$ cat config.mk
export PLATFORM = ihp-sg13g2
export DESIGN_NAME = pic_sync_core
export DESIGN_NICKNAME = d
export VERILOG_FILES = /design/src/rtl/pic_sync_core.sv
export SDC_FILE = /design/constraint.sdc
export NUM_CORES = 1
export LEC_CHECK = 0
export BUFFER_PORTS_ARGS = -buffer_cell sg13g2_buf_2
export CAP_MARGIN = 20
export CORE_UTILIZATION = 32
export DETAILED_ROUTE_END_ITERATION = 8
export PLACE_DENSITY_LB_ADDON = 0.05
export SETUP_SLACK_MARGIN = 0.15
export SKIP_CTS_REPAIR_TIMING = 1
export SYNTH_ARGS = -nofsm -noshare
export SYNTH_HDL_FRONTEND = slang
export SYNTH_SLANG_ARGS = --single-unit
$ cat constraint.sdc
create_clock -name clk -period 2.3 [get_ports clk]
set_input_delay 0.115 -clock clk [delete_from_list [all_inputs] [get_ports clk]]
set_output_delay 0.115 -clock clk [all_outputs]
set_load 0.02 [all_outputs]
$ cat src/rtl/pic_sync_core.sv
// Programmable interrupt controller core: edge/level requests, mask, IRR/ISR tracking,
// fixed or rotating priority, and a valid/ready vector handshake toward the CPU.
module pic_sync_core #(
    parameter int NUM_IRQ = 8,
    parameter int VEC_W   = 8,
    parameter int DATA_W  = 16,
    parameter int IDX_W   = $clog2(NUM_IRQ)
) (
    input  logic                clk,
    input  logic                reset,
    input  logic [NUM_IRQ-1:0]  irq_in,
    input  logic                wr_en,
    input  logic [1:0]          addr,
    input  logic [DATA_W-1:0]   wr_data,
    output logic [DATA_W-1:0]   rd_data,
    output logic                int_out,
    input  logic                inta,
    output logic                vec_valid,
    input  logic                vec_ready,
    output logic [VEC_W-1:0]    vec_data
);

    localparam logic [IDX_W-1:0] LAST = IDX_W'(NUM_IRQ - 1);

    typedef enum logic [1:0] {S_IDLE, S_GRANT, S_VEC} state_t;

    state_t               state, state_nxt;
    logic [NUM_IRQ-1:0]   irq_q, irr_edge, irr_edge_nxt, irr;
    logic [NUM_IRQ-1:0]   isr, isr_nxt, mask;
    logic [2:0]           cfg;
    logic [VEC_W-1:0]     base, vec_reg;
    logic [IDX_W-1:0]     low, low_nxt, win_idx;
    logic                 spur;
    logic [DATA_W-1:0]    rd_nxt;

    logic                 cand_found, isr_found, cand_ok;
    logic [IDX_W-1:0]     cand_idx, isr_top;
    logic                 cfg_wr, mask_wr, base_wr, eoi_wr, grant, accept;
    logic                 eoi_hit;
    logic [IDX_W-1:0]     eoi_idx, eoi_spec;
    logic                 unused_wr;

    // Highest-priority set bit of v: scan from low+1 upward with wrap.
    function automatic logic [IDX_W:0] pick(input logic [NUM_IRQ-1:0] v,
                                            input logic [IDX_W-1:0] lo);
        logic             found;
        logic [IDX_W-1:0] idx, id;
        logic [IDX_W:0]   sum;
        found = 1'b0;
        idx   = '0;
        for (int k = NUM_IRQ; k >= 1; k--) begin
            sum = {1'b0, lo} + (IDX_W+1)'(k);
            if (sum >= (IDX_W+1)'(NUM_IRQ)) sum = sum - (IDX_W+1)'(NUM_IRQ);
            id = sum[IDX_W-1:0];
            if (v[id]) begin
                found = 1'b1;
                idx   = id;
            end
        end
        return {found, idx};
    endfunction

    // Priority rank of index i: 0 is highest, NUM_IRQ-1 is the pointer itself.
    function automatic logic [IDX_W:0] rank(input logic [IDX_W-1:0] i,
                                            input logic [IDX_W-1:0] lo);
        logic [IDX_W:0] r;
        r = {1'b0, i} + (IDX_W+1)'(NUM_IRQ - 1) - {1'b0, lo};
        if (r >= (IDX_W+1)'(NUM_IRQ)) r = r - (IDX_W+1)'(NUM_IRQ);
        return r;
    endfunction

    assign irr = cfg[0] ? irq_q : irr_edge;
    assign {cand_found, cand_idx} = pick(irr & ~mask, low);
    assign {isr_found, isr_top}   = pick(isr, low);
    assign cand_ok = cand_found && (!isr_found || (rank(cand_idx, low) < rank(isr_top, low)));

    assign cfg_wr  = wr_en && (addr == 2'd0);
    assign mask_wr = wr_en && (addr == 2'd1);
    assign base_wr = wr_en && (addr == 2'd2);
    assign eoi_wr  = wr_en && (addr == 2'd3);
    assign grant   = (state == S_IDLE) && inta && !cfg_wr;
    assign accept  = (state == S_VEC) && vec_ready;

    assign eoi_spec = wr_data[IDX_W-1:0];
    assign eoi_idx  = wr_data[DATA_W-1] ? isr_top : eoi_spec;
    assign eoi_hit  = wr_data[DATA_W-1] ? isr_found
                    : (({1'b0, eoi_spec} < (IDX_W+1)'(NUM_IRQ)) && isr[eoi_spec]);
    assign unused_wr = ^wr_data;

    // FSM: state register
    always_ff @(posedge clk or posedge reset) begin
        if (reset) state <= S_IDLE;
        else       state <= state_nxt;
    end

    // FSM: next state
    always_comb begin
        state_nxt = state;
        case (state)
            S_IDLE:  if (inta) state_nxt = S_GRANT;
            S_GRANT: state_nxt = S_VEC;
            S_VEC:   if (vec_ready) state_nxt = S_IDLE;
            default: state_nxt = S_IDLE;
        endcase
        if (cfg_wr) state_nxt = S_IDLE;
    end

    // FSM: outputs
    always_comb begin
        vec_valid = (state == S_VEC);
        vec_data  = vec_reg;
    end

    // Request/in-service bookkeeping; the grant set is applied last so it wins over EOI.
    always_comb begin
        irr_edge_nxt = cfg[0] ? '0 : irr_edge;
        if (grant && cand_found && !cfg[0]) irr_edge_nxt[cand_idx] = 1'b0;
        if (!cfg[0]) irr_edge_nxt = irr_edge_nxt | (irq_in & ~irq_q);

        isr_nxt = isr;
        low_nxt = low;
        if (accept && cfg[1] && !spur) begin
            isr_nxt[win_idx] = 1'b0;
            if (cfg[2]) low_nxt = win_idx;
        end
        if (eoi_wr && eoi_hit) begin
            isr_nxt[eoi_idx] = 1'b0;
            if (cfg[2]) low_nxt = eoi_idx;
        end
        if (grant && cand_found) isr_nxt[cand_idx] = 1'b1;
    end

    always_comb begin
        rd_nxt = '0;
        case (addr)
            2'd0: rd_nxt = DATA_W'(cfg);
            2'd1: rd_nxt = DATA_W'(mask);
            2'd2: rd_nxt = DATA_W'(irr);
            2'd3: rd_nxt = DATA_W'(isr);
            default: rd_nxt = '0;
        endcase
    end

    always_ff @(posedge clk or posedge reset) begin
        if (reset) begin
            irq_q    <= '0;
            irr_edge <= '0;
            isr      <= '0;
            mask     <= '0;
            cfg      <= '0;
            base     <= '0;
            low      <= LAST;
            win_idx  <= '0;
            spur     <= 1'b0;
            vec_reg  <= '0;
            int_out  <= 1'b0;
            rd_data  <= '0;
        end else begin
            irq_q   <= irq_in;
            rd_data <= rd_nxt;
            int_out <= cand_ok && (state == S_IDLE) && (state_nxt == S_IDLE) && !cfg_wr;
            if (cfg_wr) begin
                cfg      <= wr_data[2:0];
                irr_edge <= '0;
                isr      <= '0;
                mask     <= '0;
                low      <= LAST;
            end else begin
                if (mask_wr) mask <= wr_data[NUM_IRQ-1:0];
                if (base_wr) base <= wr_data[VEC_W-1:0];
                irr_edge <= irr_edge_nxt;
                isr      <= isr_nxt;
                low      <= low_nxt;
                if (grant) begin
                    win_idx <= cand_found ? cand_idx : LAST;
                    spur    <= !cand_found;
                end
                if (state == S_GRANT) vec_reg <= base + VEC_W'(win_idx);
            end
        end
    end

endmodule
$ cat ihp-sg13g2_excerpts/config.mk
# Excerpt of ihp-sg13g2/config.mk
# A value set with ?= is a default, which the design's own settings replace.
export DONT_USE_CELLS += \
sg13g2_lgcp_1 \
sg13g2_sighold \
sg13g2_slgcp_1 \
sg13g2_dfrbp_2
export IO_PLACER_V ?= Metal2
export IO_PLACER_H ?= Metal3
export MIN_ROUTING_LAYER    ?= Metal2
export MAX_ROUTING_LAYER    ?= Metal5
$ cat ihp-sg13g2_excerpts/tech.lef
# Excerpt of ihp-sg13g2/lef/sg13g2_tech.lef
LAYER Metal1
  TYPE ROUTING ;
  DIRECTION HORIZONTAL ;
  PITCH 0.42 ;
  WIDTH 0.16 ;
END Metal1
LAYER Metal2
  TYPE ROUTING ;
  DIRECTION VERTICAL ;
  PITCH 0.48 ;
  WIDTH 0.20 ;
END Metal2
LAYER Metal3
  TYPE ROUTING ;
  DIRECTION HORIZONTAL ;
  PITCH 0.42 ;
  WIDTH 0.20 ;
END Metal3
LAYER Metal4
  TYPE ROUTING ;
  DIRECTION VERTICAL ;
  PITCH 0.48 ;
  WIDTH 0.20 ;
END Metal4
LAYER Metal5
  TYPE ROUTING ;
  DIRECTION HORIZONTAL ;
  PITCH 0.42 ;
  WIDTH 0.20 ;
END Metal5
# Excerpt of ihp-sg13g2/lef/sg13g2_stdcell.lef
SITE CoreSite
  CLASS CORE ;
  SIZE 0.48 BY 3.78 ;
END CoreSite
$ cat ihp-sg13g2_excerpts/setRC.tcl
# Excerpt of ihp-sg13g2/setRC.tcl
# kohm/um and pF/um, for estimates until the routed wires are extracted.
set_layer_rc -layer Metal2 -resistance 2.53519E-03 -capacitance 1.69121E-04
set_layer_rc -layer Metal3 -resistance 1.54329E-03 -capacitance 1.82832E-04
set_layer_rc -layer Metal4 -resistance 6.31424E-04 -capacitance 1.66454E-04
set_layer_rc -layer Metal5 -resistance 6.84051E-04 -capacitance 8.57431E-05
set_wire_rc -signal -resistance 2.07259E-03 -capacitance 1.73072E-04
set_wire_rc -clock -resistance 2.48603E-03 -capacitance 1.44812E-04
$ cat ihp-sg13g2_excerpts/cells.lib
/* Parts of the Liberty data used for synthesis and timing (excerpt, values as in the source). It
   holds, for a selection of cell families, the type with the most instances after synthesis of the
   first run. Some cells of the worst setup path after layout of the first run are included. Some of
   that path's arcs have their delay table, with only the index points near the path's slews and
   loads. Of an arc's conditions, only those that set its delay on the path are kept. Further tables
   are examples, with their first few index points only. Other cells, attributes and tables are
   omitted. */
/* ihp-sg13g2/lib/sg13g2_stdcell_typ_1p20V_25C.lib */
library (sg13g2_stdcell_typ_1p20V_25C) {
  delay_model : table_lookup;
  capacitive_load_unit (1,pf);
  leakage_power_unit : "1pW";
  time_unit : "1ns";
  voltage_unit : "1V";
  input_threshold_pct_fall : 50;
  input_threshold_pct_rise : 50;
  nom_temperature : 25;
  nom_voltage : 1.2;
  output_threshold_pct_fall : 50;
  output_threshold_pct_rise : 50;
  slew_lower_threshold_pct_fall : 20;
  slew_lower_threshold_pct_rise : 20;
  slew_upper_threshold_pct_fall : 80;
  slew_upper_threshold_pct_rise : 80;
  operating_conditions (sg13g2_stdcell_typ_1p20V_25C) {
    process : 1;
    temperature : 25;
    voltage : 1.2;
  }
  lu_table_template (TIMING_DELAY_7x7ds1) {
    variable_1 : input_net_transition;
    variable_2 : total_output_net_capacitance;
  }
  power_lut_template (passive_POWER_7x1ds1) {
    variable_1 : input_transition_time;
  }
  cell (sg13g2_a221oi_1) {
    area : 14.5152;
    pin (Y) {
      direction : "output";
      function : "!((A1*A2)+(B1*B2)+C1)";
      timing () {
        related_pin : "B2";
        timing_sense : negative_unate;
        timing_type : combinational;
        when : "(A1 * !A2 * B1 * !C1)";
        cell_fall (TIMING_DELAY_7x7ds1) {
          index_1 ("0.0186, 0.0966");
          index_2 ("0.001, 0.0234");
          values ( \
            "0.0498867, 0.144557", \
            "0.0800068, 0.18212" \
          );
        }
      }
    }
    pin (A1) {
      direction : "input";
      capacitance : 0.00296655;
      rise_capacitance : 0.00294125;
      fall_capacitance : 0.00299185;
    }
    pin (A2) {
      direction : "input";
      capacitance : 0.00300247;
      rise_capacitance : 0.00305076;
      fall_capacitance : 0.00295419;
    }
    pin (B1) {
      direction : "input";
      capacitance : 0.00292453;
      rise_capacitance : 0.00291621;
      fall_capacitance : 0.00293285;
    }
    pin (B2) {
      direction : "input";
      capacitance : 0.00302059;
      rise_capacitance : 0.00308525;
      fall_capacitance : 0.00295594;
    }
    pin (C1) {
      direction : "input";
      capacitance : 0.0028559;
      rise_capacitance : 0.00293337;
      fall_capacitance : 0.00277843;
    }
  }
  cell (sg13g2_and2_1) {
    area : 9.072;
    pin (X) {
      direction : "output";
      function : "(A*B)";
      timing () {
        related_pin : "A";
        timing_sense : positive_unate;
        timing_type : combinational;
        cell_rise (TIMING_DELAY_7x7ds1) {
          index_1 ("0.0186, 0.0966");
          index_2 ("0.001, 0.0234, 0.039");
          values ( \
            "0.0662975, 0.135082, 0.178785", \
            "0.0984872, 0.168245, 0.211872" \
          );
        }
      }
    }
    pin (A) {
      direction : "input";
      capacitance : 0.00254256;
      rise_capacitance : 0.00254437;
      fall_capacitance : 0.00254074;
    }
    pin (B) {
      direction : "input";
      capacitance : 0.00253612;
      rise_capacitance : 0.0025895;
      fall_capacitance : 0.00248274;
    }
  }
  cell (sg13g2_buf_8) {
    area : 23.5872;
    pin (X) {
      direction : "output";
      function : "A";
      timing () {
        related_pin : "A";
        timing_sense : positive_unate;
        timing_type : combinational;
        cell_rise (TIMING_DELAY_7x7ds1) {
          index_1 ("0.0186, 0.0966");
          index_2 ("0.001, 0.1872, 0.312");
          values ( \
            "0.0558704, 0.128711, 0.172578", \
            "0.0936785, 0.167695, 0.211413" \
          );
        }
      }
    }
    pin (A) {
      direction : "input";
      capacitance : 0.00856578;
      rise_capacitance : 0.00870885;
      fall_capacitance : 0.00842272;
    }
  }
  cell (sg13g2_dfrbpq_1) {
    area : 48.9888;
    cell_leakage_power : 510.516;
    pin (Q) {
      direction : "output";
      function : "IQ";
    }
    pin (CLK) {
      direction : "input";
      capacitance : 0.00276968;
      rise_capacitance : 0.00296935;
      fall_capacitance : 0.00253673;
      internal_power () {
        rise_power (passive_POWER_7x1ds1) {
          index_1 ("0.0186, 0.0966, 0.174");
          values ( \
            "0.0110468, 0.0106605, 0.0106869" \
          );
        }
      }
    }
    pin (D) {
      direction : "input";
      capacitance : 0.00141962;
      rise_capacitance : 0.00140953;
      fall_capacitance : 0.00142972;
    }
    pin (RESET_B) {
      direction : "input";
      capacitance : 0.00508666;
      rise_capacitance : 0.00509659;
      fall_capacitance : 0.00507838;
    }
    ff (IQ,IQN) {
      clear : "RESET_B'";
      clocked_on : "CLK";
      next_state : "D";
    }
  }
  cell (sg13g2_nand2_1) {
    area : 7.2576;
    cell_leakage_power : 81.2456;
    pin (Y) {
      direction : "output";
      function : "!(A*B)";
    }
    pin (A) {
      direction : "input";
      capacitance : 0.00288593;
      rise_capacitance : 0.00292764;
      fall_capacitance : 0.00284422;
    }
    pin (B) {
      direction : "input";
      capacitance : 0.00297812;
      rise_capacitance : 0.00309603;
      fall_capacitance : 0.0028602;
    }
  }
  cell (sg13g2_nor4_2) {
    area : 21.7728;
    pin (Y) {
      direction : "output";
      function : "!(A+B+C+D)";
      timing () {
        related_pin : "B";
        timing_sense : negative_unate;
        timing_type : combinational;
        cell_rise (TIMING_DELAY_7x7ds1) {
          index_1 ("0.0966, 0.174");
          index_2 ("0.001, 0.0468");
          values ( \
            "0.131772, 0.407908", \
            "0.148284, 0.429142" \
          );
        }
      }
    }
    pin (A) {
      direction : "input";
      capacitance : 0.00575888;
      rise_capacitance : 0.00569235;
      fall_capacitance : 0.0058254;
    }
    pin (B) {
      direction : "input";
      capacitance : 0.00571716;
      rise_capacitance : 0.00569981;
      fall_capacitance : 0.0057345;
    }
    pin (C) {
      direction : "input";
      capacitance : 0.00567206;
      rise_capacitance : 0.00570015;
      fall_capacitance : 0.00564397;
    }
    pin (D) {
      direction : "input";
      capacitance : 0.00553397;
      rise_capacitance : 0.00571868;
      fall_capacitance : 0.00534926;
    }
  }
  cell (sg13g2_o21ai_1) {
    area : 9.072;
    cell_leakage_power : 126.64;
    pin (Y) {
      direction : "output";
      function : "!((A1+A2)*B1)";
    }
    pin (A1) {
      direction : "input";
      capacitance : 0.00337155;
      rise_capacitance : 0.00346418;
      fall_capacitance : 0.00327892;
    }
    pin (A2) {
      direction : "input";
      capacitance : 0.0033406;
      rise_capacitance : 0.00352754;
      fall_capacitance : 0.00315366;
    }
    pin (B1) {
      direction : "input";
      capacitance : 0.00320963;
      rise_capacitance : 0.00329962;
      fall_capacitance : 0.00311964;
    }
  }
  cell (sg13g2_xnor2_1) {
    area : 14.5152;
    pin (Y) {
      direction : "output";
      function : "!(A^B)";
      timing () {
        related_pin : "A";
        timing_sense : positive_unate;
        timing_type : combinational;
        when : "B";
        cell_rise (TIMING_DELAY_7x7ds1) {
          index_1 ("0.0186, 0.0966, 0.174");
          index_2 ("0.001, 0.0234, 0.039");
          values ( \
            "0.0729248, 0.140903, 0.184162", \
            "0.10391, 0.172873, 0.216345", \
            "0.125105, 0.195179, 0.238819" \
          );
        }
      }
      timing () {
        related_pin : "A";
        timing_sense : non_unate;
        timing_type : combinational;
        cell_rise (TIMING_DELAY_7x7ds1) {
          index_1 ("0.0186, 0.0966, 0.174");
          index_2 ("0.001, 0.0234");
          values ( \
            "0.0543961, 0.186415", \
            "0.0819378, 0.218583", \
            "0.0990472, 0.246367" \
          );
        }
      }
    }
    pin (A) {
      direction : "input";
      capacitance : 0.00562179;
      rise_capacitance : 0.00565498;
      fall_capacitance : 0.0055886;
    }
    pin (B) {
      direction : "input";
      capacitance : 0.00508831;
      rise_capacitance : 0.00510961;
      fall_capacitance : 0.00506701;
    }
  }
}
### Word-level counts from Yosys, hierarchy flattened

Index checks and enable logic that the tools add are counted.

| storage, ports and cells | value |
|---|---|
| word-level logic and storage cells | 218 |
| input port bits | 31 |
| register bits | 77 |
| output and inout bits | 26 |

| operators by class | value |
|---|---|
| $add $sub $neg | 23 |
| reductions and logical operators | 32 |
| order comparisons | 26 |
| equal/unequal tests | 5 |
| bitwise gates (word level) | 13 |
| muxes and demuxes | 106 |

Operators by type and width:

| operator | count |
|---|---|
| 2-to-1 mux 3 bit | 31 |
| 2-to-1 mux 8 bit | 11 |
| case mux 16 bit (4 select lines) | 1 |
| binary-select mux 1 bit (select 3 bit) | 17 |
| < comparator 3 x 4 -> 1 bit, second input constant | 12 |
| AND 8 bit | 5 |
| >= comparator 4 bit, second input constant | 10 |
| inverter 8 bit | 5 |
| 2-to-1 mux 1 bit | 37 |
| adder 3 x 3 -> 4 bit, second input constant | 6 |
| subtractor 3 x 1 -> 3 bit, second input constant | 8 |
| logical AND 1 bit | 19 |
| bitwise OR 8 bit | 2 |
| demux 1 bit (select 3 bit) | 3 |
| >= comparator 3 x 1 -> 1 bit, second input constant | 3 |
| adder 3 x 2 -> 4 bit, second input constant | 2 |
| adder 8 x 3 -> 8 bit | 1 |
| 2-to-1 mux 4 bit | 2 |
| subtractor 4 x 3 -> 4 bit | 2 |
| subtractor 4 bit, second input constant | 2 |
| equality test 2 bit, second input constant | 3 |
| logical NOT 2 bit | 3 |
| 2-to-1 mux 2 bit | 3 |
| case mux 2 bit (3 select lines) | 1 |
| other kinds (9) | 16 |

### Longest topological paths before layout

Gate-level depths: netlist of the first run.

| logic depth | value |
|---|---|
| depth in word-level cells | 24 |
| mapped depth | 16 |
| gate-level depth less buffers | 11 |

### Worst setup path before layout of the first run

Ideal clock, no wire load.

| timing path | value |
|---|---|
| path type | register -> register |
| start | reg low[1] |
| end | reg int_out |
| path buffers | 3 |
| path slack | 343 ps |
| arrival | 1821 ps |
| required time | 2165 ps |
| library setup time | 135 ps |
| clock period less this slack | 1957 ps |
| stages on the path, launching flop included | 15 |
| path through | dfrbpq_1 > buf_4 > buf_8 > xor2_1 > mux2_1 > a221oi_1 > and2_1 > a221oi_1 > or3_1 > buf_2 > a22oi_1 > xnor2_1 > xnor2_1 > a221oi_1 > nor4_2 |

| on the way | value |
|---|---|
| longest elaborated chain between the ends | 23 |
| elaborated cells between the ends (all ways) | 113 |
| those cells by class | 22 x add/sub; 11 x order compare; 74 x mux; 6 x reduce/logical |

Ends and longest elaborated chain:

| item | line | text |
|---|---|---|
| start: declaration | 32 | `logic [IDX_W-1:0] low, low_nxt, win_idx;` |
| start signal: assignment | 173 | `low <= low_nxt;` |
| adder 3 x 4 -> 4 bit | 52 | `sum = {1'b0, lo} + (IDX_W+1)'(k);` |
| >= comparator 4 bit / subtractor 3 x 1 -> 3 bit (equally long branches) | 53 | `if (sum >= (IDX_W+1)'(NUM_IRQ)) sum = sum - (IDX_W+1)'(NUM_IRQ);` |
| 2-to-1 mux 3 bit | 53 |  |
| binary-select mux 1 bit (select 3 bit) | 55 | `if (v[id]) begin` |
| 2-to-1 mux 1 bit (not written as such) | 55 |  |
| 2-to-1 mux 3 bit (8 in a row) | 55 |  |
| adder 3 x 3 -> 4 bit | 67 | `r = {1'b0, i} + (IDX_W+1)'(NUM_IRQ - 1) - {1'b0, lo};` |
| subtractor 4 x 3 -> 4 bit | 67 |  |
| subtractor 4 bit / >= comparator 4 bit (equally long branches) | 68 | `if (r >= (IDX_W+1)'(NUM_IRQ)) r = r - (IDX_W+1)'(NUM_IRQ);` |
| 2-to-1 mux 4 bit | 68 |  |
| < comparator 4 bit | 75 | `assign cand_ok = cand_found && (!isr_found \|\| (rank(cand_idx, low) < rank(isr_top, low)));` |
| logical OR 1 bit | 75 |  |
| logical AND 1 bit * | 75 |  |
| logical AND 1 bit * (3 in a row) | 161 | `int_out <= cand_ok && (state == S_IDLE) && (state_nxt == S_IDLE) && !cfg_wr;` |
| end signal: assignment | 161 |  |
| end: declaration | 16 | `output logic int_out,` |

Mark *: on every way between the ends. The rest lies on a longest branch, timed or not. The select of a mux whose other input is x is not followed.
A chain may end at the register's enable or synchronous reset.

### Worst setup path in the final report of the first run

| timing path | value |
|---|---|
| start | reg cfg[0] |
| end | reg int_out |

| on the way | value |
|---|---|
| longest elaborated chain between the ends | 22 |
| elaborated cells between the ends (all ways) | 45 |
| those cells by class | 3 x add/sub; 2 x order compare; 34 x mux; 1 x bitwise; 5 x reduce/logical |

Ends and longest elaborated chain:

| item | line | text |
|---|---|---|
| start: declaration | 30 | `logic [2:0] cfg;` |
| start signal: assignment | 163 | `cfg <= wr_data[2:0];` |
| 2-to-1 mux 8 bit * | 72 | `assign irr = cfg[0] ? irq_q : irr_edge;` |
| AND 8 bit * | 73 | `assign {cand_found, cand_idx} = pick(irr & ~mask, low);` |
| binary-select mux 1 bit (select 3 bit) | 55 |  |
| 2-to-1 mux 1 bit (not written as such) | 55 |  |
| 2-to-1 mux 3 bit (8 in a row) | 55 |  |
| adder 3 x 3 -> 4 bit | 67 |  |
| subtractor 4 x 3 -> 4 bit | 67 |  |
| subtractor 4 bit / >= comparator 4 bit (equally long branches) | 68 |  |
| 2-to-1 mux 4 bit | 68 |  |
| < comparator 4 bit | 75 |  |
| logical OR 1 bit | 75 |  |
| logical AND 1 bit * | 75 |  |
| logical AND 1 bit * (3 in a row) | 161 |  |

Marks and branches as above.

### Cells and area after synthesis of the first run, for the excerpt's cell types

Cells by type:

| cell | count | total area (um^2) |
|---|---|---|
| nand2_1 | 85 | 616.9 |
| o21ai_1 | 70 | 635.0 |
| dfrbpq_1 | 69 | 3380.2 |
| a221oi_1 | 48 | 696.7 |
| and2_1 | 14 | 127.0 |
| xnor2_1 | 11 | 159.7 |
| buf_8 | 5 | 117.9 |
| nor4_2 | 4 | 87.1 |
| types not in the excerpt (32) | 404 | 4487.4 |
| all cells | 710 | 10308.0 |

### Worst setup path after layout of the first run, arc by arc

With extracted wires. A load is pins plus wire; the timer also models wire resistance, so a delay can differ from the table's value at that load.

| start of the path | value |
|---|---|
| path type | register -> register |
| clock arrival at the launching flip-flop | 0.3002 ns |

Arcs:

| cell | pins | transitions | wire delay to the input (ns) | input slew (ns) | load capacitance (pF) | cell delay (ns) |
|---|---|---|---|---|---|---|
| dfrbpq_2 | CLK->Q | rise->rise | 0.0000 | 0.0274 | 0.0200 | 0.2014 |
| buf_8 | A->X | rise->rise | 0.0002 | 0.0529 | 0.0504 | 0.0918 |
| mux2_2 | S->X | rise->fall | 0.0005 | 0.0382 | 0.0360 | 0.2275 |
| a22oi_1 | A1->Y | fall->rise | 0.0012 | 0.0899 | 0.0145 | 0.1618 |
| mux4_1 | A2->X | rise->rise | 0.0003 | 0.1568 | 0.0188 | 0.2631 |
| buf_1 | A->X | rise->rise | 0.0003 | 0.0965 | 0.0043 | 0.0928 |
| and2_1 | A->X | rise->rise | 0.0001 | 0.0301 | 0.0046 | 0.0822 |
| a221oi_1 | B2->Y | rise->fall | 0.0000 | 0.0330 | 0.0062 | 0.0775 |
| o21ai_1 | A2->Y | fall->rise | 0.0001 | 0.0875 | 0.0089 | 0.1422 |
| buf_2 | A->X | rise->rise | 0.0001 | 0.1256 | 0.0143 | 0.1233 |
| and2_2 | B->X | rise->rise | 0.0004 | 0.0432 | 0.0124 | 0.1163 |
| xnor2_1 | A->Y | rise->rise | 0.0001 | 0.0480 | 0.0085 | 0.1094 |
| xnor2_1 | A->Y | rise->rise | 0.0001 | 0.0990 | 0.0080 | 0.1261 |
| a221oi_1 | A2->Y | rise->fall | 0.0001 | 0.0996 | 0.0071 | 0.1178 |
| nor4_2 | B->Y | fall->rise | 0.0001 | 0.1006 | 0.0082 | 0.1758 |

| end of the path | value |
|---|---|
| arrival | 2.4130 ns |
| required time | 2.4496 ns |
| path slack | 0.0366 ns |

==> results of run 1 <==
## through the flow
stage | utilization | hold slack (ns) | total power [mW] | TNS [ns] | area (sq um)
6_report | 0.400 | 0.0191 | 8.83 | 0 | 12700
5_1_grt | 0.400 | 0.00524 | 9.39 | -0.0911 | 12700
4_1_cts | 0.379 | -0.106 | 8.39 | 0 | 12100
3_5_place_dp | 0.354 | 0.214 | 6.83 | 0 | 11300
3_3_place_gp | 0.354 | 0.214 | 6.85 | 0 | 11300
2_1_floorplan | - | 0.147 | 5.37 | 0 | 10400
## worst paths after layout
path | to | slack, ns | depth (start not counted) | from
min in group asynchronous | state[0]$_DFF_PP0_ | 0.18 | 2 | reset
setup / recovery | int_out$_DFF_PP0_ | 0.04 | 14 | cfg[0]$_DFFE_PP0P_
hold / removal | mask[5]$_DFFE_PP0P_ | 0.02 | 3 | wr_data[5]
setup reg to reg | int_out$_DFF_PP0_ | 0.04 | 14 | cfg[0]$_DFFE_PP0P_
hold reg to reg | vec_data[5]$_DFFE_PP0P_ | 0.28 | 2 | vec_data[5]$_DFFE_PP0P_
max in group asynchronous | irq_q[2]$_DFF_PP0_ | 1.62 | 4 | reset
## cell usage in the layout, fill, tap and decap left out, drive strengths merged
cell / instances
nor2b: 19
xnor2: 11
buf: 243
nand2: 85
nand4: 2
a21oi: 41
and2: 15
or4: 4
mux4: 16
nor4: 6
tielo: 8
and4: 3
nand3b: 4
nor2: 38
xor2: 7
a22oi: 37
nand2b: 22
nor3: 12
dfrbpq: 69
or3: 3
mux2: 37
inv: 49
or2: 19
a21o: 5
dlygate4sd3: 11
a221oi: 48
nand3: 22
and3: 2
o21ai: 70
## synth_stat cells, types with 2 or more instances
cell type | n | area, sq um
or3_1 | 3 | 38.1
nor4_1 | 2 | 21.8
buf_2 | 25 | 227
and4_1 | 3 | 43.5
mux2_1 | 35 | 635
xnor2_1 | 11 | 160
nor2_1 | 36 | 261
a221oi_1 | 48 | 697
nand4_1 | 2 | 21.8
nor2b_2 | 2 | 25.4
inv_1 | 38 | 207
buf_8 | 5 | 118
nand2b_2 | 2 | 29.0
nand3b_1 | 4 | 50.8
a21o_1 | 5 | 63.5
nor3_1 | 11 | 99.8
a22oi_1 | 37 | 401
or4_1 | 4 | 58.1
dfrbpq_1 | 69 | 3380
nor2b_1 | 17 | 154
nor4_2 | 4 | 87.1
buf_1 | 39 | 283
xor2_1 | 7 | 102
nand2_1 | 85 | 617
nand3_1 | 22 | 200
o21ai_1 | 70 | 635
mux2_2 | 2 | 39.9
nand2b_1 | 20 | 181
or2_1 | 19 | 172
buf_4 | 4 | 58.1
a21oi_1 | 40 | 363
nor2_2 | 2 | 21.8
and3_1 | 2 | 25.4
mux4_1 | 16 | 610
and2_1 | 14 | 127
## cells by family (layout without fill, tap and decap cells)
family | after synthesis | after routing | share of synthesized area
compound gates | 201 | 201 | 0.211
xor+xnor | 18 | 18 | 0.0253
buf+inv | 112 | 303 | 0.0910
flops | 69 | 69 | 0.328
mux | 53 | 53 | 0.125
other cells | 1 | 8 | 0.000704
simple gates | 256 | 256 | 0.219
## flip-flops by register name (all words and copies together), names as in the netlist
name and count:
rd_data 8, state 2, irq_q 8, low 3
int_out 1, win_idx 3, cfg 3, mask 8
base 8, isr 8, spur 1, vec_data 8
irr_edge 8
## power groups by stage
stage          combinational, mW  clock, mW  sequential (mW)
2_1_floorplan               3.21          0             2.16
3_3_place_gp                4.60          0             2.24
3_5_place_dp                4.59          0             2.25
4_1_cts                     4.62       1.53             2.23
5_1_grt                     5.54       1.58             2.27
6_report                    5.08       1.50             2.25
## metal layers
layer / wire length, um / part of all wire / track usage / vias up
Metal1: - / - / - / 2995
Metal4: 1610 / 0.055 / 0.00394 / 8
Metal3: 13600 / 0.46 / 0.142 / 190
Metal2: 14300 / 0.48 / 0.194 / 2900
Metal5: 39 / 0.0013 / 0 / -
## cell type report
| type | count | area [sq um] | area share |
|---|---|---|---|
| clock inverters | 11 | 59.9 | 0.00471 |
| flip-flops and latches | 69 | 3390 | 0.267 |
| clock buffers | 17 | 749 | 0.0589 |
| tie cells | 8 | 58.1 | 0.00457 |
| inverters | 38 | 207 | 0.0163 |
| multi-input cells | 528 | 6050 | 0.476 |
| repair buffers | 237 | 2200 | 0.173 |
## critical path, stage by stage (launching register included)
cell,delay [ns]
dfrbpq_2,0.20
buf_8,0.09
mux2_2,0.23
a22oi_1,0.16
mux4_1,0.26
buf_1,0.09
and2_1,0.08
a221oi_1,0.08
o21ai_1,0.14
buf_2,0.12
and2_2,0.12
xnor2_1,0.11
xnor2_1,0.13
a221oi_1,0.12
nor4_2,0.18
==> impl_metrics.env, run 1 <==
export IMPL_grt_antenna_before_repair=0
export IMPL_relSlewSlack=0.816
export IMPL_fin_ws_ns=0.0366
export IMPL_power_net_switching_mw=3.38
export IMPL_swShare=0.383
export IMPL_synth_seq_cells=69
export IMPL_ys_types=40
export IMPL_area_growth_syn_to_layout_pct=23.3
export IMPL_clk_pin_slew_ns=0.03
export IMPL_p_clk_frac=0.170
export IMPL_tritoncts="done"
export IMPL_diodes=0
export IMPL_cp_end_kind="flip-flop"
export IMPL_period_share=0.984
export IMPL_routabilityCongestion=0.491
export IMPL_combPwrFrac=0.575
export IMPL_fill_cells=2038
export IMPL_crit_fanout=8
export IMPL_worst_pin_slew_ns=0.463
export IMPL_p_leak_nw=1270
export IMPL_drtIter0Drc=460
export IMPL_htree_levels=4
export IMPL_max_freq_ghz=0.442
export IMPL_syn_avg_cell_area_sq_um=14.5
export IMPL_fin_crit_ns=2.26
export IMPL_overflow=0
export IMPL_place_ws_ns=0.0723
export IMPL_cellPowerDensity_nw_per_um2=694
export IMPL_cp_arrival_ns=2.41
export IMPL_rows=47
export IMPL_syn_cell_area_sq_um=10300
export IMPL_initial_core_util=0.324
export IMPL_wl_per_cell_um=32.5
export IMPL_grt_setup_unrepaired="yes"
export IMPL_fin_skew_ns=0.00743
export IMPL_grtUsageTotal=0.0839
export IMPL_dp_hpwl_um=23500
export IMPL_first_pass_iters=5
export IMPL_insertion_delay_ns=0.30
export IMPL_finalHoldViolCount=0
export IMPL_num_io_pins=57
export IMPL_grt_pass1_vias=6085
export IMPL_drive_gt1_frac=0.161
export IMPL_failed_checks="max-fanout violations"
export IMPL_syn_instance_count=710
export IMPL_dp_cells=836
export IMPL_cts_buffers=17
export IMPL_drv_cap=0
export IMPL_cts_num_sinks=69
export IMPL_grt_max_degree=17
export IMPL_drt_total_wl_um=29500
export IMPL_hold_path_class="input pin to flip-flop"
export IMPL_root_buffer="buf_8"
export IMPL_p_seq_frac=0.254
export IMPL_grt_pass1_wl_um=43000
export IMPL_vias_per_cell=6.71
export IMPL_core_sq_um=31800
export IMPL_critPathKind="flip-flop to flip-flop"
export IMPL_ctsLongestPathBuffers=2
export IMPL_ir_drop_v=0.0137
export IMPL_internal_power_mw=5.45
export IMPL_fanout_violations=1
export IMPL_drv_slew=0
export IMPL_io_buffers=41
export IMPL_setup_viol=0
export IMPL_synth_seq_area_share=0.328
export IMPL_cp_start_kind="flip-flop"
export IMPL_drc=0
export IMPL_nets=930
export IMPL_tap_cells=0
export IMPL_instances_no_fill=908
export IMPL_ant_nets=0
export IMPL_die_area_sq_um=46000
export IMPL_status="finished with violations"
export IMPL_die_w_um=214
export IMPL_cp_data_required_time_ns=2.45
export IMPL_ys_flop_type="dfrbpq_1"
export IMPL_die_y_um=214
export IMPL_vias=6093
export IMPL_yosys_warnings=1
No activity file was read; power rests on OpenSTA's default activity.
==> run 2, diff against run 1 <==
--- a/config.mk
+++ b/config.mk
@@ -9,7 +9,6 @@
 export CAP_MARGIN = 20
 export CORE_UTILIZATION = 32
 export DETAILED_ROUTE_END_ITERATION = 8
-export PLACE_DENSITY_LB_ADDON = 0.05
 export SETUP_SLACK_MARGIN = 0.15
 export SKIP_CTS_REPAIR_TIMING = 1
 export SYNTH_ARGS = -nofsm -noshare
==> impl_metrics.env, run 2 (synthesized netlist as in run 1, its figures left out) <==
export IMPL_wl_metal3_um=11500
export IMPL_hold_path_class="input pin to flip-flop"
export IMPL_die_w_um=214
export IMPL_drv_slew=0
export IMPL_vias=6038
export IMPL_p_leak_nw=1270
export IMPL_core_sq_um=31800
export IMPL_tap_cells=0
export IMPL_ctsLongestPathBuffers=2
export IMPL_max_freq_ghz=0.453
export IMPL_initial_core_util=0.324
export IMPL_r2r_cells=13
export IMPL_wl_metal4_um=2050
export IMPL_drtIter0Drc=433
export IMPL_drt_total_wl_um=25900
export IMPL_crit_start="cfg[0]$_DFFE_PP0P_"
export IMPL_diodes=0
export IMPL_r2r_setup_slack_ns=0.09
export IMPL_dp_hpwl_um=20500
export IMPL_period_share=0.959
export IMPL_overflow=0
export IMPL_cts_num_sinks=69
export IMPL_holdPathEnd="mask[1]$_DFFE_PP0P_"
export IMPL_fin_skew_ns=0.0108
export IMPL_drv_cap=0
export IMPL_wl_per_cell_um=29.0
export IMPL_ant_nets=0
export IMPL_ir_drop_v=0.0247
export IMPL_fill_cells=2036
export IMPL_cellPowerDensity_nw_per_um2=685
export IMPL_fin_crit_ns=2.21
export IMPL_hold_slack_ns=0.0410
export IMPL_worst_pin_slew_ns=0.529
export IMPL_cp_data_required_time_ns=2.48
export IMPL_grt_pass1_vias=5727
export IMPL_tritoncts="done"
export IMPL_hold_path_cell_count=3
export IMPL_finalHoldViolCount=0
export IMPL_root_buffer="buf_8"
export IMPL_vias_per_cell=6.77
export IMPL_grt_antenna_before_repair=0
export IMPL_setup_viol=0
export IMPL_cp_arrival_ns=2.38
export IMPL_io_buffers=41
export IMPL_insertion_delay_ns=0.30
export IMPL_die_area_sq_um=46000
export IMPL_drc=0
export IMPL_final_core_util=0.393
export IMPL_p_total_mw=8.56
export IMPL_status="finished with violations"
export IMPL_first_pass_iters=4
export IMPL_num_io_pins=57
export IMPL_nets=914
export IMPL_failed_checks="max-fanout violations"
export IMPL_fanout_violations=1
export IMPL_metal2_length_um=12300
export IMPL_grt_setup_unrepaired="yes"
export IMPL_grt_max_degree=17
export IMPL_rows=47
export IMPL_final_common_cell="buf_1"
export IMPL_cts_buffers=17
export IMPL_holdCritStartpoint="addr[0]"
export IMPL_cp_start_kind="flip-flop"
export IMPL_relSlewSlack=0.789
export IMPL_grt_pass1_wl_um=38300
export IMPL_routabilityCongestion=0.508
export IMPL_final_cell_mix="buf_1 (127), nand2_1 (81), o21ai_1 (70), buf_2 (70), dfrbpq_1 (66)"
export IMPL_drive_gt1_frac=0.154
export IMPL_reg2reg_from="cfg[0]$_DFFE_PP0P_"
export IMPL_crit_fanout=8
export IMPL_r2r_end="int_out$_DFF_PP0_"
export IMPL_clk_pin_slew_ns=0.03
export IMPL_critPathKind="flip-flop to flip-flop"
export IMPL_cp_end_kind="flip-flop"
export IMPL_htree_levels=4
export IMPL_area_growth_syn_to_layout_pct=21.2
export IMPL_grtUsageTotal=0.0733
export IMPL_die_y_um=214
-- run 2: cell types whose count changed in the layout (fill, tap and decap cells not counted), sizes merged --
cell,change
buf,-18
dlygate4sd3,+2
-- run 2: critical path: stages, from the launching register on --
cell and delay, ns:
dfrbpq_2 0.20, buf_8 0.09, mux2_2 0.22, buf_1 0.10, a22oi_1 0.17, mux2_1 0.17
nand3_1 0.09, a221oi_1 0.18, a21oi_2 0.16, nand2b_2 0.15, xor2_1 0.13, or3_1 0.17
a221oi_1 0.17, nor4_2 0.08
-- run 2: worst max path at each step --
| stage | to | slack (ns) | depth (start not counted) |
|---|---|---|---|
| 2_1_floorplan | int_out$_DFF_PP0_ | 0.34 | 14 |
| 3_3_place_gp | int_out$_DFF_PP0_ | 0.08 | 13 |
| 3_5_place_dp | int_out$_DFF_PP0_ | 0.06 | 13 |
| 4_1_cts | int_out$_DFF_PP0_ | 0.01 | 14 |
| 5_1_grt | int_out$_DFF_PP0_ | -0.03 | 16 |
| 6_report | int_out$_DFF_PP0_ | 0.09 | 13 |
-- run 2: metrics by stage --
step / setup WS [ns] / area (sq um) / cells / TNS, ns
2_1_floorplan: 0.343 / 10400 / 717 / 0
3_3_place_gp: 0.0802 / 11100 / 814 / 0
3_5_place_dp: 0.0553 / 11100 / 814 / 0
4_1_cts: 0.0134 / 11900 / 842 / 0
5_1_grt: -0.0254 / 12500 / 892 / -0.0254
6_report: 0.0948 / 12500 / 892 / 0
-- run 2: final cells by class --
| type | instances | area (sq um) | area share |
|---|---|---|---|
| timing repair buffer | 221 | 1980 | 0.159 |
| clock buffer | 17 | 749 | 0.0600 |
| sequential | 69 | 3390 | 0.271 |
| tie | 8 | 58.1 | 0.00465 |
| inverter | 38 | 210 | 0.0168 |
| multi-input combinational | 528 | 6050 | 0.484 |
| clock inverter | 11 | 59.9 | 0.00479 |
-- run 2: power breakdown --
part / switching (mW) / internal, mW
Clock: 0.430 / 1.05
Combinational: 2.64 / 2.23
Sequential: 0.184 / 2.02
-- run 2: metal layers --
layer,share of wire,vias to the layer above,track usage
Metal5,0.00062,-,0
Metal4,0.079,3,0.00519
Metal3,0.45,291,0.119
Metal2,0.47,2773,0.174
Metal1,-,2971,-
==> run 3, diff against run 2 <==
--- a/config.mk
+++ b/config.mk
@@ -8,6 +8,7 @@
 export BUFFER_PORTS_ARGS = -buffer_cell sg13g2_buf_2
 export CAP_MARGIN = 20
 export CORE_UTILIZATION = 32
+export CTS_CLUSTER_SIZE = 4
 export DETAILED_ROUTE_END_ITERATION = 8
 export SETUP_SLACK_MARGIN = 0.15
 export SKIP_CTS_REPAIR_TIMING = 1
==> constraint.sdc (replaced) <==
create_clock -name clk -period 2.4 [get_ports clk]
set_input_delay 0.12 -clock clk [delete_from_list [all_inputs] [get_ports clk]]
set_output_delay 0.12 -clock clk [all_outputs]
set_load 0.02 [all_outputs]
==> impl_metrics.env, run 3 (synthesized netlist as in run 1, its figures left out) <==
export IMPL_initial_core_util=0.324
export IMPL_die_area_sq_um=46000
export IMPL_final_common_cell="buf_1"
export IMPL_area_growth_syn_to_layout_pct=19.5
export IMPL_setup_tns_final_ns=0
export IMPL_cp_end_kind="flip-flop"
export IMPL_rows=47
export IMPL_critPathKind="flip-flop to flip-flop"
export IMPL_io_buffers=41
export IMPL_period_share=0.948
export IMPL_ctsLongestPathBuffers=2
export IMPL_ir_drop_v=0.0349
export IMPL_cp_start_kind="flip-flop"
export IMPL_grt_setup_unrepaired="yes"
export IMPL_drive_gt1_frac=0.141
export IMPL_ant_nets=0
export IMPL_clk_pin_slew_ns=0.03
export IMPL_vias=6028
export IMPL_first_pass_iters=4
export IMPL_cp_data_required_time_ns=2.55
export IMPL_p_leak_nw=1280
export IMPL_drtIter0Drc=319
export IMPL_drc=0
export IMPL_drv_cap=0
export IMPL_final_cell_mix="buf_1 (117), nand2_1 (82), o21ai_1 (70)"
export IMPL_cts_num_sinks=69
export IMPL_status="finished with violations"
export IMPL_grt_pass1_wl_um=39400
export IMPL_crit_fanout=8
export IMPL_insertion_delay_ns=0.30
export IMPL_failed_checks="max-fanout violations"
export IMPL_root_buffer="buf_8"
export IMPL_fin_crit_ns=2.27
export IMPL_nets=897
export IMPL_cp_arrival_ns=2.43
export IMPL_cts_buffers=17
export IMPL_diodes=0
export IMPL_setup_viol=0
export IMPL_max_freq_ghz=0.440
export IMPL_fill_cells=2047
export IMPL_grtUsageTotal=0.0749
export IMPL_worst_pin_slew_ns=0.506
export IMPL_dp_hpwl_um=20600
export IMPL_core_sq_um=31800
export IMPL_routabilityCongestion=0.524
export IMPL_final_core_util=0.387
export IMPL_vias_per_cell=6.89
export IMPL_r2r_setup_slack_ns=0.13
export IMPL_num_io_pins=57
export IMPL_cellPowerDensity_nw_per_um2=657
export IMPL_wl_metal4_um=1910
export IMPL_grt_antenna_before_repair=0
export IMPL_fanout_violations=1
export IMPL_fin_skew_ns=0.00824
export IMPL_relSlewSlack=0.798
export IMPL_overflow=0
export IMPL_grt_max_degree=17
export IMPL_hold_path_class="input pin to flip-flop"
export IMPL_htree_levels=4
export IMPL_tritoncts="done"
export IMPL_die_w_um=214
export IMPL_wl_per_cell_um=29.9
export IMPL_wl_metal3_um=11400
export IMPL_drv_slew=0
export IMPL_grt_pass1_vias=5834
export IMPL_die_y_um=214
export IMPL_drt_total_wl_um=26100
export IMPL_metal2_length_um=12700
export IMPL_tap_cells=0
export IMPL_finalHoldViolCount=0
## run 3: cell types whose count changed in the layout (fill, tap and decap cells not counted), moves of 3 or more
cell / previous run / this run
buf_1: 127 / 117
buf_2: 70 / 64
mux2_1: 27 / 30
mux2_2: 10 / 7
## run 3: per-stage QoR
| stage | total power [mW] | hold WS (ns) | instance area [sq um] | worst slack [ns] | std cells |
|---|---|---|---|---|---|
| after detailed placement | 6.31 | 0.221 | 11000 | 0.0215 | 810 |
| after global placement | 6.27 | 0.220 | 11000 | 0.0700 | 810 |
| after global routing | 8.57 | 0.00120 | 12300 | -0.00610 | 875 |
| final | 8.09 | 0.0280 | 12300 | 0.126 | 875 |
| after floorplan | 5.15 | 0.152 | 10400 | 0.443 | 717 |
| after CTS | 7.80 | -0.0910 | 11800 | 0.0269 | 838 |
## run 3: path summary, 6_finish.rpt
kind                                         startpoint                       to  cells past startpoint
min in group asynchronous                         reset   win_idx[0]$_DFFE_PP0P_                      2
worst max register to register       cfg[0]$_DFFE_PP0P_        int_out$_DFF_PP0_                     14
worst min register to register  vec_data[2]$_DFFE_PP0P_  vec_data[2]$_DFFE_PP0P_                      2
max in group asynchronous                         reset      base[2]$_DFFE_PP0P_                      5
worst min-delay path                         wr_data[3]      mask[3]$_DFFE_PP0P_                      3
worst max-delay path                 cfg[0]$_DFFE_PP0P_        int_out$_DFF_PP0_                     14
## run 3: area by class of cell
type / count / area (sq um) / area share
clock buffers: 17 / 749 / 0.0608
repair buffers: 204 / 1820 / 0.148
clock inverters: 11 / 59.9 / 0.00486
tie cells: 8 / 58.1 / 0.00471
flip-flops and latches: 69 / 3390 / 0.275
multi-input cells: 528 / 6040 / 0.490
inverters: 38 / 207 / 0.0168
## run 3: report_power, final
| group | switching, mW | internal [mW] | total, mW |
|---|---|---|---|
| Clock | 0.434 | 1.01 | 1.44 |
| Combinational | 2.50 | 2.01 | 4.51 |
| Sequential | 0.190 | 1.94 | 2.13 |
## run 3: critical path, stage by stage (launching register included)
cell      delay (ns)
dfrbpq_2        0.25
buf_8           0.11
mux2_2          0.23
a22oi_1         0.19
buf_2           0.13
buf_2           0.08
o21ai_1         0.05
and2_1          0.08
a221oi_1        0.16
o21ai_1         0.15
and2_2          0.14
xnor2_1         0.10
xnor2_1         0.17
a221oi_1        0.15
nor4_2          0.14
## run 3: routing by layer
layer	GRT usage	up-vias	share of wire
Metal1	-	2936	-
Metal5	0	-	0.0021
Metal3	0.121	282	0.44
Metal4	0.00500	10	0.073
Metal2	0.180	2800	0.49
